$ cat src/rtl/logu_pkg.sv
// Shared types and defaults for the bit-serial logic unit: opcodes, FSM states
// and the legal-opcode helper used by the issue logic.
package logu_pkg;

   localparam int unsigned LOGU_WIDTH_DEF = 8;

   typedef enum logic [2:0] {
      OP_AND = 3'b000,
      OP_OR  = 3'b001,
      OP_XOR = 3'b010,
      OP_NOT = 3'b011,
      OP_SHL = 3'b100
   } logu_op_e;

   typedef enum logic [1:0] {
      ST_IDLE = 2'b00,
      ST_RUN  = 2'b01,
      ST_DONE = 2'b10
   } logu_state_e;

   // Codes 101..111 are reserved; they still run the full bit loop but yield zero.
   function automatic logic op_is_legal(input logic [2:0] op);
      return (op <= 3'(OP_SHL));
   endfunction

endpackage

$ cat src/rtl/logu_bit_slice.sv
// One-bit logic slice shared by both requesters. The carry path only matters
// for SHL, where it forwards the previous operand bit into the current position.
module logu_bit_slice
   import logu_pkg::*;
(
   input  logic       a_i,
   input  logic       b_i,
   input  logic       cin_i,
   input  logic [2:0] op_i,
   output logic       out_o,
   output logic       cout_o
);

   // NOTE: every output of a combinational block gets a default first, so no path leaves it unassigned (no latch).
   always_comb begin
      out_o  = 1'b0;
      cout_o = 1'b0;
      case (op_i)
         OP_AND:  out_o = a_i & b_i;
         OP_OR:   out_o = a_i | b_i;
         OP_XOR:  out_o = a_i ^ b_i;
         OP_NOT:  out_o = ~a_i;
         OP_SHL: begin
            out_o  = cin_i;
            cout_o = a_i;
         end
         default: ;
      endcase
   end

endmodule

$ cat src/rtl/logu_seq.sv
// Two-requester bit-serial logic unit: round-robin issue, one result bit per
// cycle LSB first, result held until the consumer takes it.
module logu_seq
   import logu_pkg::*;
#(
   parameter int unsigned WIDTH = LOGU_WIDTH_DEF
) (
   input  logic             clk,
   input  logic             rst_n,
   input  logic             req0_valid,
   output logic             req0_ready,
   input  logic [WIDTH-1:0] req0_a,
   input  logic [WIDTH-1:0] req0_b,
   input  logic [2:0]       req0_op,
   input  logic             req1_valid,
   output logic             req1_ready,
   input  logic [WIDTH-1:0] req1_a,
   input  logic [WIDTH-1:0] req1_b,
   input  logic [2:0]       req1_op,
   output logic             rsp_valid,
   input  logic             rsp_ready,
   output logic [WIDTH-1:0] rsp_data,
   output logic             rsp_id,
   output logic             rsp_err
);

   localparam int unsigned      CNT_W    = (WIDTH > 1) ? $clog2(WIDTH) : 1;
   localparam logic [CNT_W-1:0] CNT_LAST = CNT_W'(WIDTH - 1);

   logu_state_e      state_q, state_d;
   logic [CNT_W-1:0] cnt_q, cnt_d;
   logic             carry_q, carry_d;
   logic             last_q, last_d;
   logic [WIDTH-1:0] a_q, a_d;
   logic [WIDTH-1:0] b_q, b_d;
   logic [2:0]       op_q, op_d;
   logic             id_q, id_d;
   logic             err_q, err_d;
   logic [WIDTH-1:0] result_q, result_d;

   logic             grant_id;
   logic             accept;
   logic [2:0]       op_sel;
   logic             slice_out;
   logic             slice_cout;

   // On contention the requester not served last wins; a lone requester always wins.
   assign grant_id   = (req0_valid && req1_valid) ? ~last_q : req1_valid;
   assign accept     = rst_n && (state_q == ST_IDLE) && (req0_valid || req1_valid);
   assign req0_ready = accept && !grant_id;
   assign req1_ready = accept && grant_id;
   assign op_sel     = grant_id ? req1_op : req0_op;

   logu_bit_slice u_slice (
      .a_i    (a_q[0]),
      .b_i    (b_q[0]),
      .cin_i  (carry_q),
      .op_i   (op_q),
      .out_o  (slice_out),
      .cout_o (slice_cout)
   );

   // NOTE: state registers use non-blocking assignments so every flop samples pre-edge values.
   always_ff @(posedge clk or negedge rst_n) begin
      if (!rst_n) begin
         state_q  <= ST_IDLE;
         cnt_q    <= '0;
         carry_q  <= 1'b0;
         last_q   <= 1'b1;
         a_q      <= '0;
         b_q      <= '0;
         op_q     <= '0;
         id_q     <= 1'b0;
         err_q    <= 1'b0;
         result_q <= '0;
      end else begin
         state_q  <= state_d;
         cnt_q    <= cnt_d;
         carry_q  <= carry_d;
         last_q   <= last_d;
         a_q      <= a_d;
         b_q      <= b_d;
         op_q     <= op_d;
         id_q     <= id_d;
         err_q    <= err_d;
         result_q <= result_d;
      end
   end

   always_comb begin
      state_d  = state_q;
      cnt_d    = cnt_q;
      carry_d  = carry_q;
      last_d   = last_q;
      a_d      = a_q;
      b_d      = b_q;
      op_d     = op_q;
      id_d     = id_q;
      err_d    = err_q;
      result_d = result_q;
      case (state_q)
         ST_IDLE: begin
            if (accept) begin
               state_d = ST_RUN;
               cnt_d   = '0;
               carry_d = 1'b0;
               last_d  = grant_id;
               id_d    = grant_id;
               a_d     = grant_id ? req1_a : req0_a;
               b_d     = grant_id ? req1_b : req0_b;
               op_d    = op_sel;
               err_d   = !op_is_legal(op_sel);
            end
         end
         ST_RUN: begin
            // Operands shift right so the slice always sees the current bit at position 0.
            result_d = {slice_out, result_q[WIDTH-1:1]};
            a_d      = a_q >> 1;
            b_d      = b_q >> 1;
            carry_d  = slice_cout;
            if (cnt_q == CNT_LAST) begin
               cnt_d   = '0;
               state_d = ST_DONE;
            end else begin
               cnt_d = cnt_q + CNT_W'(1);
            end
         end
         ST_DONE: begin
            if (rsp_ready) begin
               state_d = ST_IDLE;
            end
         end
         default: state_d = ST_IDLE;
      endcase
   end

   assign rsp_valid = (state_q == ST_DONE);
   assign rsp_data  = result_q;
   assign rsp_id    = id_q;
   assign rsp_err   = err_q;

endmodule

$ cat config.mk
export PLATFORM = asap7
export DESIGN_NAME = logu_seq
export DESIGN_NICKNAME = d
export VERILOG_FILES = /design/src/rtl/logu_pkg.sv /design/src/rtl/logu_bit_slice.sv /design/src/rtl/logu_seq.sv
export SDC_FILE = /design/constraint.sdc
export NUM_CORES = 1
export LEC_CHECK = 0
export BUFFER_PORTS_ARGS = -buffer_cell BUFx4_ASAP7_75t_R
export CORE_AREA = 1.2 1.2 11.4 11.6
export CORNER = BC
export DETAILED_ROUTE_END_ITERATION = 7
export DIE_AREA = 0 0 12.6 12.8
export PLACE_DENSITY = 0.63
export SETUP_SLACK_MARGIN = 20.0
export SLEW_MARGIN = 10
export SYNTH_ARGS = -nofsm -noshare
export SYNTH_HDL_FRONTEND = slang
export SYNTH_HIERARCHICAL = 1
export SYNTH_MINIMUM_KEEP_SIZE = 0
export SYNTH_SLANG_ARGS = --single-unit
$ cat constraint.sdc
# times in ps, capacitances in fF
create_clock -name clk -period 180 [get_ports clk]
set_clock_uncertainty 20 [all_clocks]
set_input_delay 9 -clock clk [delete_from_list [all_inputs] [get_ports clk]]
set_output_delay 9 -clock clk [all_outputs]
set_load 0.5 [all_outputs]
==> flow_summary.ini, run 1 <==
[worst_setup_path]
crit_path_start_kind = flop
required_ps = 151
path_class = reg2out
worstPathMaxFanout = 3
r2r-start = state_q[0]
arrival_ps = 160
worstSetupStartpoint = state_q[1]
endpoint_kind = output port
rr_worst_depth = 7

[die]
core_area_um2 = 101
start_util_pct = 30.1
pin_count = 56
die-area_um2 = 161
rows = 37
dieWidth_um = 12.6
die_h_um = 12.8

[detailed_routing]
drt_iter0_drc = 58
vias_per_cell = 5.95
post-route-drc-count = 0
ant_nets = 0
vias = 2797
first_pass_iters = 4
avgRoutedWirePerCell_um = 1.71
wl_um = 805

[yosys]
ys_warn_count = 33
synth_top_area_share_pct = 44.7
synth_ff_type = DFFASRHQNx1
postSynth.asyncResetShare_pct = 100
syn_area_per_cell_um2 = 0.144
synth_seq_area_share_pct = 44.7
netlist_instances = 212
synth-seq-cells = 36
syn-cell-area_um2 = 30.5
synthTopCellsByArea = DFFASRHQNx1, AO21x1, OA211x2, OAI22x1, OA21x2
synth_cell_types = 29
synth_top_area_cell = DFFASRHQNx1

[sta]
setup_tns_ps = -91.8
min_period_over_period_pct = 105
fin_ws_ps = -8.97
clock.fmax_mhz = 5290
tightest_slew_ps = 89.2
setup-violations-final = 21
drv_slew = 0
hold_violations = 0
rsz0062_at_grt = yes
min_period_ps = 189
relSlewSlack_pct = 72.1

[final_layout]
final_common_cell = BUFx2
area_growth_pct = 64.3
final_cell_area_um2 = 50.1
layout_common_cells = BUFx2, BUFx4, DFFASRHQNx1, TIEHIx1, AO21x1
utilization_pct = 49.4
drive_gt1_share_pct = 59.3
n_antenna_cell = 0
nNetsFinal = 438

[clocking]
worstSkewPairLatency_ps = 41
cts_max_level = 2
cts_tree = built
clockBufferDepth = 2
clk_pin_slew_ps = 29
clockRootBuffer = BUFx2
numClockSinks = 36
cts_buffers = 5

[pwr]
peakVddDrop_v = 0.0111
p_leak_nw = 28.7
powerDensity_mw_per_mm2 = 40200

[run_status]
failed_checks = negative setup slack
status = finished with violations

[place]
hpwlAfterDp_um = 501
numPortBuffers = 55
dpl_cell_area_um2 = 39.8
place.gp.congestion = 0.553

[grt]
grt_overflow = 0
grt_start_max_net_pins = 37
grt_pass1_wl_um = 1280
grt_pass1_vias = 2687
grt_usage_pct = 6.01

[min_path]
hp-start = rsp_ready
min_path_type = in2reg
holdPathStages = 6

[run]
drv_cap = 0
## report_power, final
part | leakage (nW) | total, mW | internal, mW | switching, mW
clock network | 0.756 | 0.227 | 0.117 | 0.110
registers | 4.08 | 0.558 | 0.460 | 0.0978
logic | 23.9 | 1.23 | 0.721 | 0.510
## cell type report
cell class	count	area, µm²
fillers	499	51.3
repair buffers	157	15.6
multi-input cells	131	14.9
flip-flops and latches	36	13.6
well taps	74	2.16
tie cells	36	1.57
inverters	28	1.33
clock buffers	7	0.831
clock inverters	1	0.102
## worst paths after layout
path                                    to  slack (ps)
worst max-delay path            req1_ready          -9
worst min-delay path            state_q[1]         0.8
worst max register to register      a_q[4]          -7
worst min register to register      rsp_id          20
max in group asynchronous           last_q          87
min in group asynchronous          op_q[0]           9
## critical path, cell delays in order (launching register included)
cell	delay, ps
DFFASRHQNx1	54
BUFx3	21
NAND3x2	9
OR2x2	18
INVx2	6
BUFx6f	11
## registers in the layout, indices dropped and copies added, names as in the netlist
signal and flops:
state_q 2, rsp_id 1, op_q 3, last_q 1, cnt_q 3, carry_q 1
rsp_data 8, b_q 8, a_q 8, rsp_err 1
## metal layers
layer	GRT usage, %	routed length [µm]	vias up
M1	-	-	1074
M2	12.4	301	1539
M3	12.9	412	157
M4	2.30	65	27
M5	1.52	25	0
M6	0	0	0
M7	0	0	-
## repair_timing
action	CTS	global route
hold buffers	54	3
setup buffers	23	1
endpoints found under the hold margin	59	6
gates cloned	6	0
pin swaps	11	4
endpoints found under the setup margin	39	39
resized for setup	45	12
## synthesized netlist by cell type, types with 2 or more instances
library cell and instances:
OA211x2 21, OA21x2 14, INVx1 26, OAI21x1 4
INVx2 2, NAND2x1 5, OR3x1 8, BUFx2 10
DFFASRHQNx1 36, AND2x2 4, AO21x1 29, BUFx3 4
OAI22x1 15, AND3x1 5, NOR2x1 6, AO21x2 9
BUFx12f 2
## per-stage QoR
stage / instances / hold slack, ps / setup WS, ps / total power, mW
2_1_floorplan: 247 / -36.8 / 14.0 / 1.29
3_3_place_gp: 375 / 11.9 / 9.71 / 1.45
3_5_place_dp: 375 / 11.9 / 8.55 / 1.46
4_1_cts: 466 / 0.0617 / -7.38 / 1.95
5_1_grt: 470 / 0.229 / -13.1 / 2.08
6_report: 470 / 0.815 / -8.97 / 2.02
## cells by family after synthesis
kind of cell	Yosys count	share of synthesized area, %
buf+inv	45	9.84
compound gates	96	34.7
flops	36	44.7
xor+xnor	1	0.526
simple gates	33	10.0
other cells	1	0.143
(Power assumes the default switching activity.)
==> run 2: changes to the inputs <==
--- a/config.mk
+++ b/config.mk
@@ -11,6 +11,7 @@
 export DETAILED_ROUTE_END_ITERATION = 7
 export DIE_AREA = 0 0 12.6 12.8
 export PLACE_DENSITY = 0.63
+export REMOVE_ABC_BUFFERS = 1
 export SETUP_SLACK_MARGIN = 20.0
 export SLEW_MARGIN = 10
 export SYNTH_ARGS = -nofsm -noshare
==> flow_summary.ini, run 2 (synthesized netlist as in run 1, its figures left out) <==
[run_status]
status = finished with violations
failed_checks = negative setup slack

[worst_setup_path]
crit_chain = OAI21x1 > BUFx6f > OR2x2 > INVx2 > BUFx6f
path_buf_inv = 3
endpoint_kind = output port
regToRegSetupSlack_ps = 1
worstPathMaxFanout = 4
crit_slowest_cell = DFFASRHQNx1
required_ps = 151
path_class = reg2out
path_common_cell = BUFx6f
arrival_ps = 153
crit_path_start_kind = flop
crit_family = flip-flops
cpPeakStageDelay_ps = 48

[clocking]
cts_tree = built
worstSkewPairLatency_ps = 39
clockBufferDepth = 2
clk_pin_slew_ps = 26
numClockSinks = 36
cts_max_level = 2
clockRootBuffer = BUFx2
cts_buffers = 5

[grt]
grt_pass1_wl_um = 1200
grt_pass1_vias = 2733
grt_start_max_net_pins = 37
grt_overflow = 0
grt_usage_pct = 5.56

[final_layout]
utilization_pct = 48.2
n_antenna_cell = 0
fill_cells = 496
area_growth_pct = 60.2
drive_gt1_share_pct = 57.9
final_common_cell = BUFx2
layout_common_cells = BUFx2, BUFx4, DFFASRHQNx1, TIEHIx1, AO21x1
nNetsFinal = 440

[sta]
rsz0062_at_grt = yes
drv_slew = 0
clock.fmax_mhz = 5490
min_period_over_period_pct = 101
tightest_slew_ps = 88.9
setup-violations-final = 1
min_period_ps = 182
setup_tns_ps = -2.28
fin_ws_ps = -2.28
relSlewSlack_pct = 72.2
hold_violations = 0

[pwr]
power_frac_clock_pct = 9.8
intPower_mw = 1.19
peakVddDrop_v = 0.0137
total_power_mw = 1.86
p_leak_nw = 27.3
p_switching_mw = 0.666
comb_power_share_pct = 60.4
seq_power_share_pct = 29.7
powerDensity_mw_per_mm2 = 38000
p_sw_share_pct = 35.8

[die]
rows = 37
pin_count = 56
dieWidth_um = 12.6
core_area_um2 = 101
start_util_pct = 30.1
die_h_um = 12.8
die-area_um2 = 161

[detailed_routing]
ant_nets = 0
first_pass_iters = 3
vias_per_cell = 5.80
avgRoutedWirePerCell_um = 1.56
vias = 2731
wl_um = 733
post-route-drc-count = 0
drt_iter0_drc = 79

[place]
place.gp.congestion = 0.520
numPortBuffers = 55
hpwlAfterDp_um = 499

[run]
drv_cap = 0

[min_path]
min_path_type = in2reg
==> run 2: power by group through the flow <==
stage | logic (mW) | registers [mW] | clock network (mW)
after global placement | 0.852 | 0.565 | 0
after detailed placement | 0.862 | 0.566 | 0
final | 1.12 | 0.553 | 0.183
after global routing | 1.17 | 0.560 | 0.193
after CTS | 1.08 | 0.551 | 0.183
after floorplan | 0.602 | 0.583 | 0
==> run 2: routing by layer <==
metal / vias to the layer above / wire length (µm) / GRT usage [%] / part of all wire [%]
M4: 25 / 66 / 2.42 / 9.0
M3: 147 / 366 / 11.8 / 50
M6: 0 / 0 / 0 / 0
M1: 1078 / - / - / -
M7: - / 0 / 0 / 0
M2: 1481 / 275 / 11.4 / 38
M5: 0 / 23 / 1.34 / 3.1
==> run 2: worst paths after layout <==
kind / start / depth (start not counted) / endpoint
min in group asynchronous: rst_n / 5 / carry_q
worst max-delay path: last_q / 5 / req1_ready
max in group asynchronous: rst_n / 5 / last_q
worst min-delay path: req0_op[1] / 4 / rsp_err
worst max register to register: state_q[1] / 6 / a_q[6]
worst min register to register: rsp_id / 1 / rsp_id
==> run 2: repair_timing <==
action / CTS / global route
gates resized for setup: 28 / 17
hold endpoints to repair: 57 / 4
hold buffers: 56 / 4
pin swaps: 15 / 9
setup buffers: 23 / 5
endpoints found under the setup margin: 37 / 39
cloned: 1 / 1
==> run 2: worst register-to-register path, stage delays in order, from the launching register on <==
cell,delay (ps)
DFFASRHQNx1,45
BUFx6f,18
BUFx6f,15
OA21x2,20
BUFx6f,20
OAI22x1,13
AO21x2,15
==> run 2: area by class of cell <==
type                       instances  area [µm²]  share of cell area, %
clock buffer                       6       0.598                   1.22
clock inverter                     1      0.0875                  0.179
inverter                          28        1.37                   2.80
multi-input combinational        131        14.4                   29.5
sequential                        36        13.6                   27.9
tap                               74        2.16                   4.41
tie                               36        1.57                   3.22
timing repair buffer             159        15.0                   30.7
==> run 2: stage by stage <==
stage	worst slack [ps]	instance area [µm²]	instances	hold WS, ps
finish	-2.28	48.9	471	1.60
global route	-8.49	48.9	471	0.155
CTS	-3.26	47.5	461	0.316
detailed placement	4.96	39.5	374	10.8
global placement	7.12	39.5	374	10.9
floorplan	-38.6	30.3	230	-36.8
==> run 3: changes to the inputs <==
--- a/config.mk
+++ b/config.mk
@@ -6,11 +6,11 @@
 export NUM_CORES = 1
 export LEC_CHECK = 0
 export BUFFER_PORTS_ARGS = -buffer_cell BUFx4_ASAP7_75t_R
-export CORE_AREA = 1.2 1.2 11.4 11.6
+export CORE_AREA = 1.2 1.2 8.8 9
 export CORNER = BC
 export DETAILED_ROUTE_END_ITERATION = 7
-export DIE_AREA = 0 0 12.6 12.8
-export PLACE_DENSITY = 0.63
+export DIE_AREA = 0 0 10 10.2
+export PLACE_DENSITY = 0.92
 export REMOVE_ABC_BUFFERS = 1
 export SETUP_SLACK_MARGIN = 20.0
 export SLEW_MARGIN = 10
==> flow_summary.ini, run 3 (synthesized netlist as in run 1, its figures left out) <==
[place]
dpl_worst_slack_ps = 6.57
place.gp.congestion = 0.534
numPortBuffers = 55
hpwlAfterDp_um = 468
dp_cells = 357

[detailed_routing]
first_pass_iters = 2
avgRoutedWirePerCell_um = 2.38
post-route-drc-count = 0
ant_nets = 0
vias_per_cell = 7.14
vias = 3228
wl_um = 1080
drt_iter0_drc = 70

[sta]
rsz0062_at_grt = yes
relSlewSlack_pct = 75.0
min_period_ps = 192
tightest_slew_ps = 80.1
setup-violations-final = 24
drv_slew = 0
min_period_over_period_pct = 107
clock.fmax_mhz = 5220
fin_ws_ps = -11.7
hold_violations = 0
hold_ws_ps = 0.381
setup_tns_ps = -139

[die]
die-area_um2 = 102
pin_count = 56
start_util_pct = 53.8
rows = 28
die_h_um = 10.2
core_area_um2 = 56.7
dieWidth_um = 10

[pwr]
p_leak_nw = 28.2
powerDensity_mw_per_mm2 = 41400
peakVddDrop_v = 0.00933

[final_layout]
nNetsFinal = 438
layout_common_cells = BUFx2, BUFx4, DFFASRHQNx1, TIEHIx1, AO21x1
layoutNonFillerInstCount = 452
drive_gt1_share_pct = 58.1
final_common_cell = BUFx2
n_antenna_cell = 0
area_growth_pct = 60.8

[worst_setup_path]
arrival_ps = 163
crit_path_start_kind = flop
required_ps = 151
worstPathMaxFanout = 2
endpoint_kind = output port
path_class = reg2out

[clocking]
numClockSinks = 36
cts_tree = built
cts_buffers = 5
clk_pin_slew_ps = 29
clockBufferDepth = 2
worstSkewPairLatency_ps = 40
cts_max_level = 2
clockRootBuffer = BUFx2

[run_status]
failed_checks = negative setup slack
status = finished with violations

[grt]
grt_pass1_vias = 2771
grt_overflow = 0
grt_start_max_net_pins = 34
grt_usage_pct = 11.8
grt_pass1_wl_um = 1490

[run]
drv_cap = 0

[min_path]
min_path_type = in2reg
==> run 3: cell types whose count changed in the layout (fill, tap and decap cells not counted) <==
cell     before  now
NAND3x1       0    1
BUFx2        65   59
BUFx3        24   26
BUFx6f       19   22
INVx1        22   20
INVx6         1    0
BUFx12f       0    3
INVx2         5    7
BUFx4f        4    0
BUFx12        1    2
BUFx8         0    1
NAND3x2       1    0
==> run 3: stage by stage <==
step                      total power, mW  area [µm²]  util, %
after CTS                            1.88        47.5     83.6
after detailed placement             1.44        39.2     69.0
after global placement               1.42        39.2     69.0
after global routing                 2.07        49.1     86.5
after floorplan                      1.19        30.3        -
final                                2.03        49.1     86.5
==> run 3: path summary, 6_finish.rpt <==
| kind | from | to | slack, ps | cells past startpoint |
|---|---|---|---|---|
| setup / recovery | last_q | req1_ready | -12 | 5 |
| hold / removal | req1_b[2] | b_q[2] | 0.4 | 4 |
| setup reg to reg | state_q[1] | a_q[3] | -9 | 6 |
| hold reg to reg | rsp_id | rsp_id | 21 | 1 |
| max in group asynchronous | rst_n | rsp_data[4] | 83 | 6 |
| min in group asynchronous | rst_n | rsp_data[6] | 8 | 5 |
==> run 3: timing repair <==
item / 4_1_cts / 5_1_grt
setup buffers: 16 / 14
pin swaps: 15 / 16
gates resized for setup: 47 / 12
endpoints found under the setup margin: 37 / 39
hold buffers: 53 / 1
cloned: 3 / 0
hold endpoints to repair: 57 / 1
==> run 3: final cells by class <==
cell class	count	area (µm²)
tie	36	1.57
inverter	28	1.37
timing repair buffer	157	15.5
fill	187	7.68
multi-input combinational	131	14.3
sequential	36	13.6
clock buffer	8	1.01
tap	56	1.63
==> run 3: report_power, final <==
part	total (mW)	switching, mW	internal (mW)
clock network	0.243	0.106	0.137
logic	1.22	0.527	0.694
registers	0.566	0.106	0.460
==> run 3: routing by layer <==
layer / wire length [µm] / global-route usage [%]
M7: 0 / 0
M6: 0 / 0
M5: 39 / 2.38
M4: 152 / 4.18
M3: 562 / 26.7
M2: 320 / 23.3
==> run 3: worst max-delay path: stages (launching register included) <==
cell	delay (ps)
DFFASRHQNx1	52
OAI21x1	20
BUFx6f	16
OR2x2	16
INVx2	6
BUFx6f	11
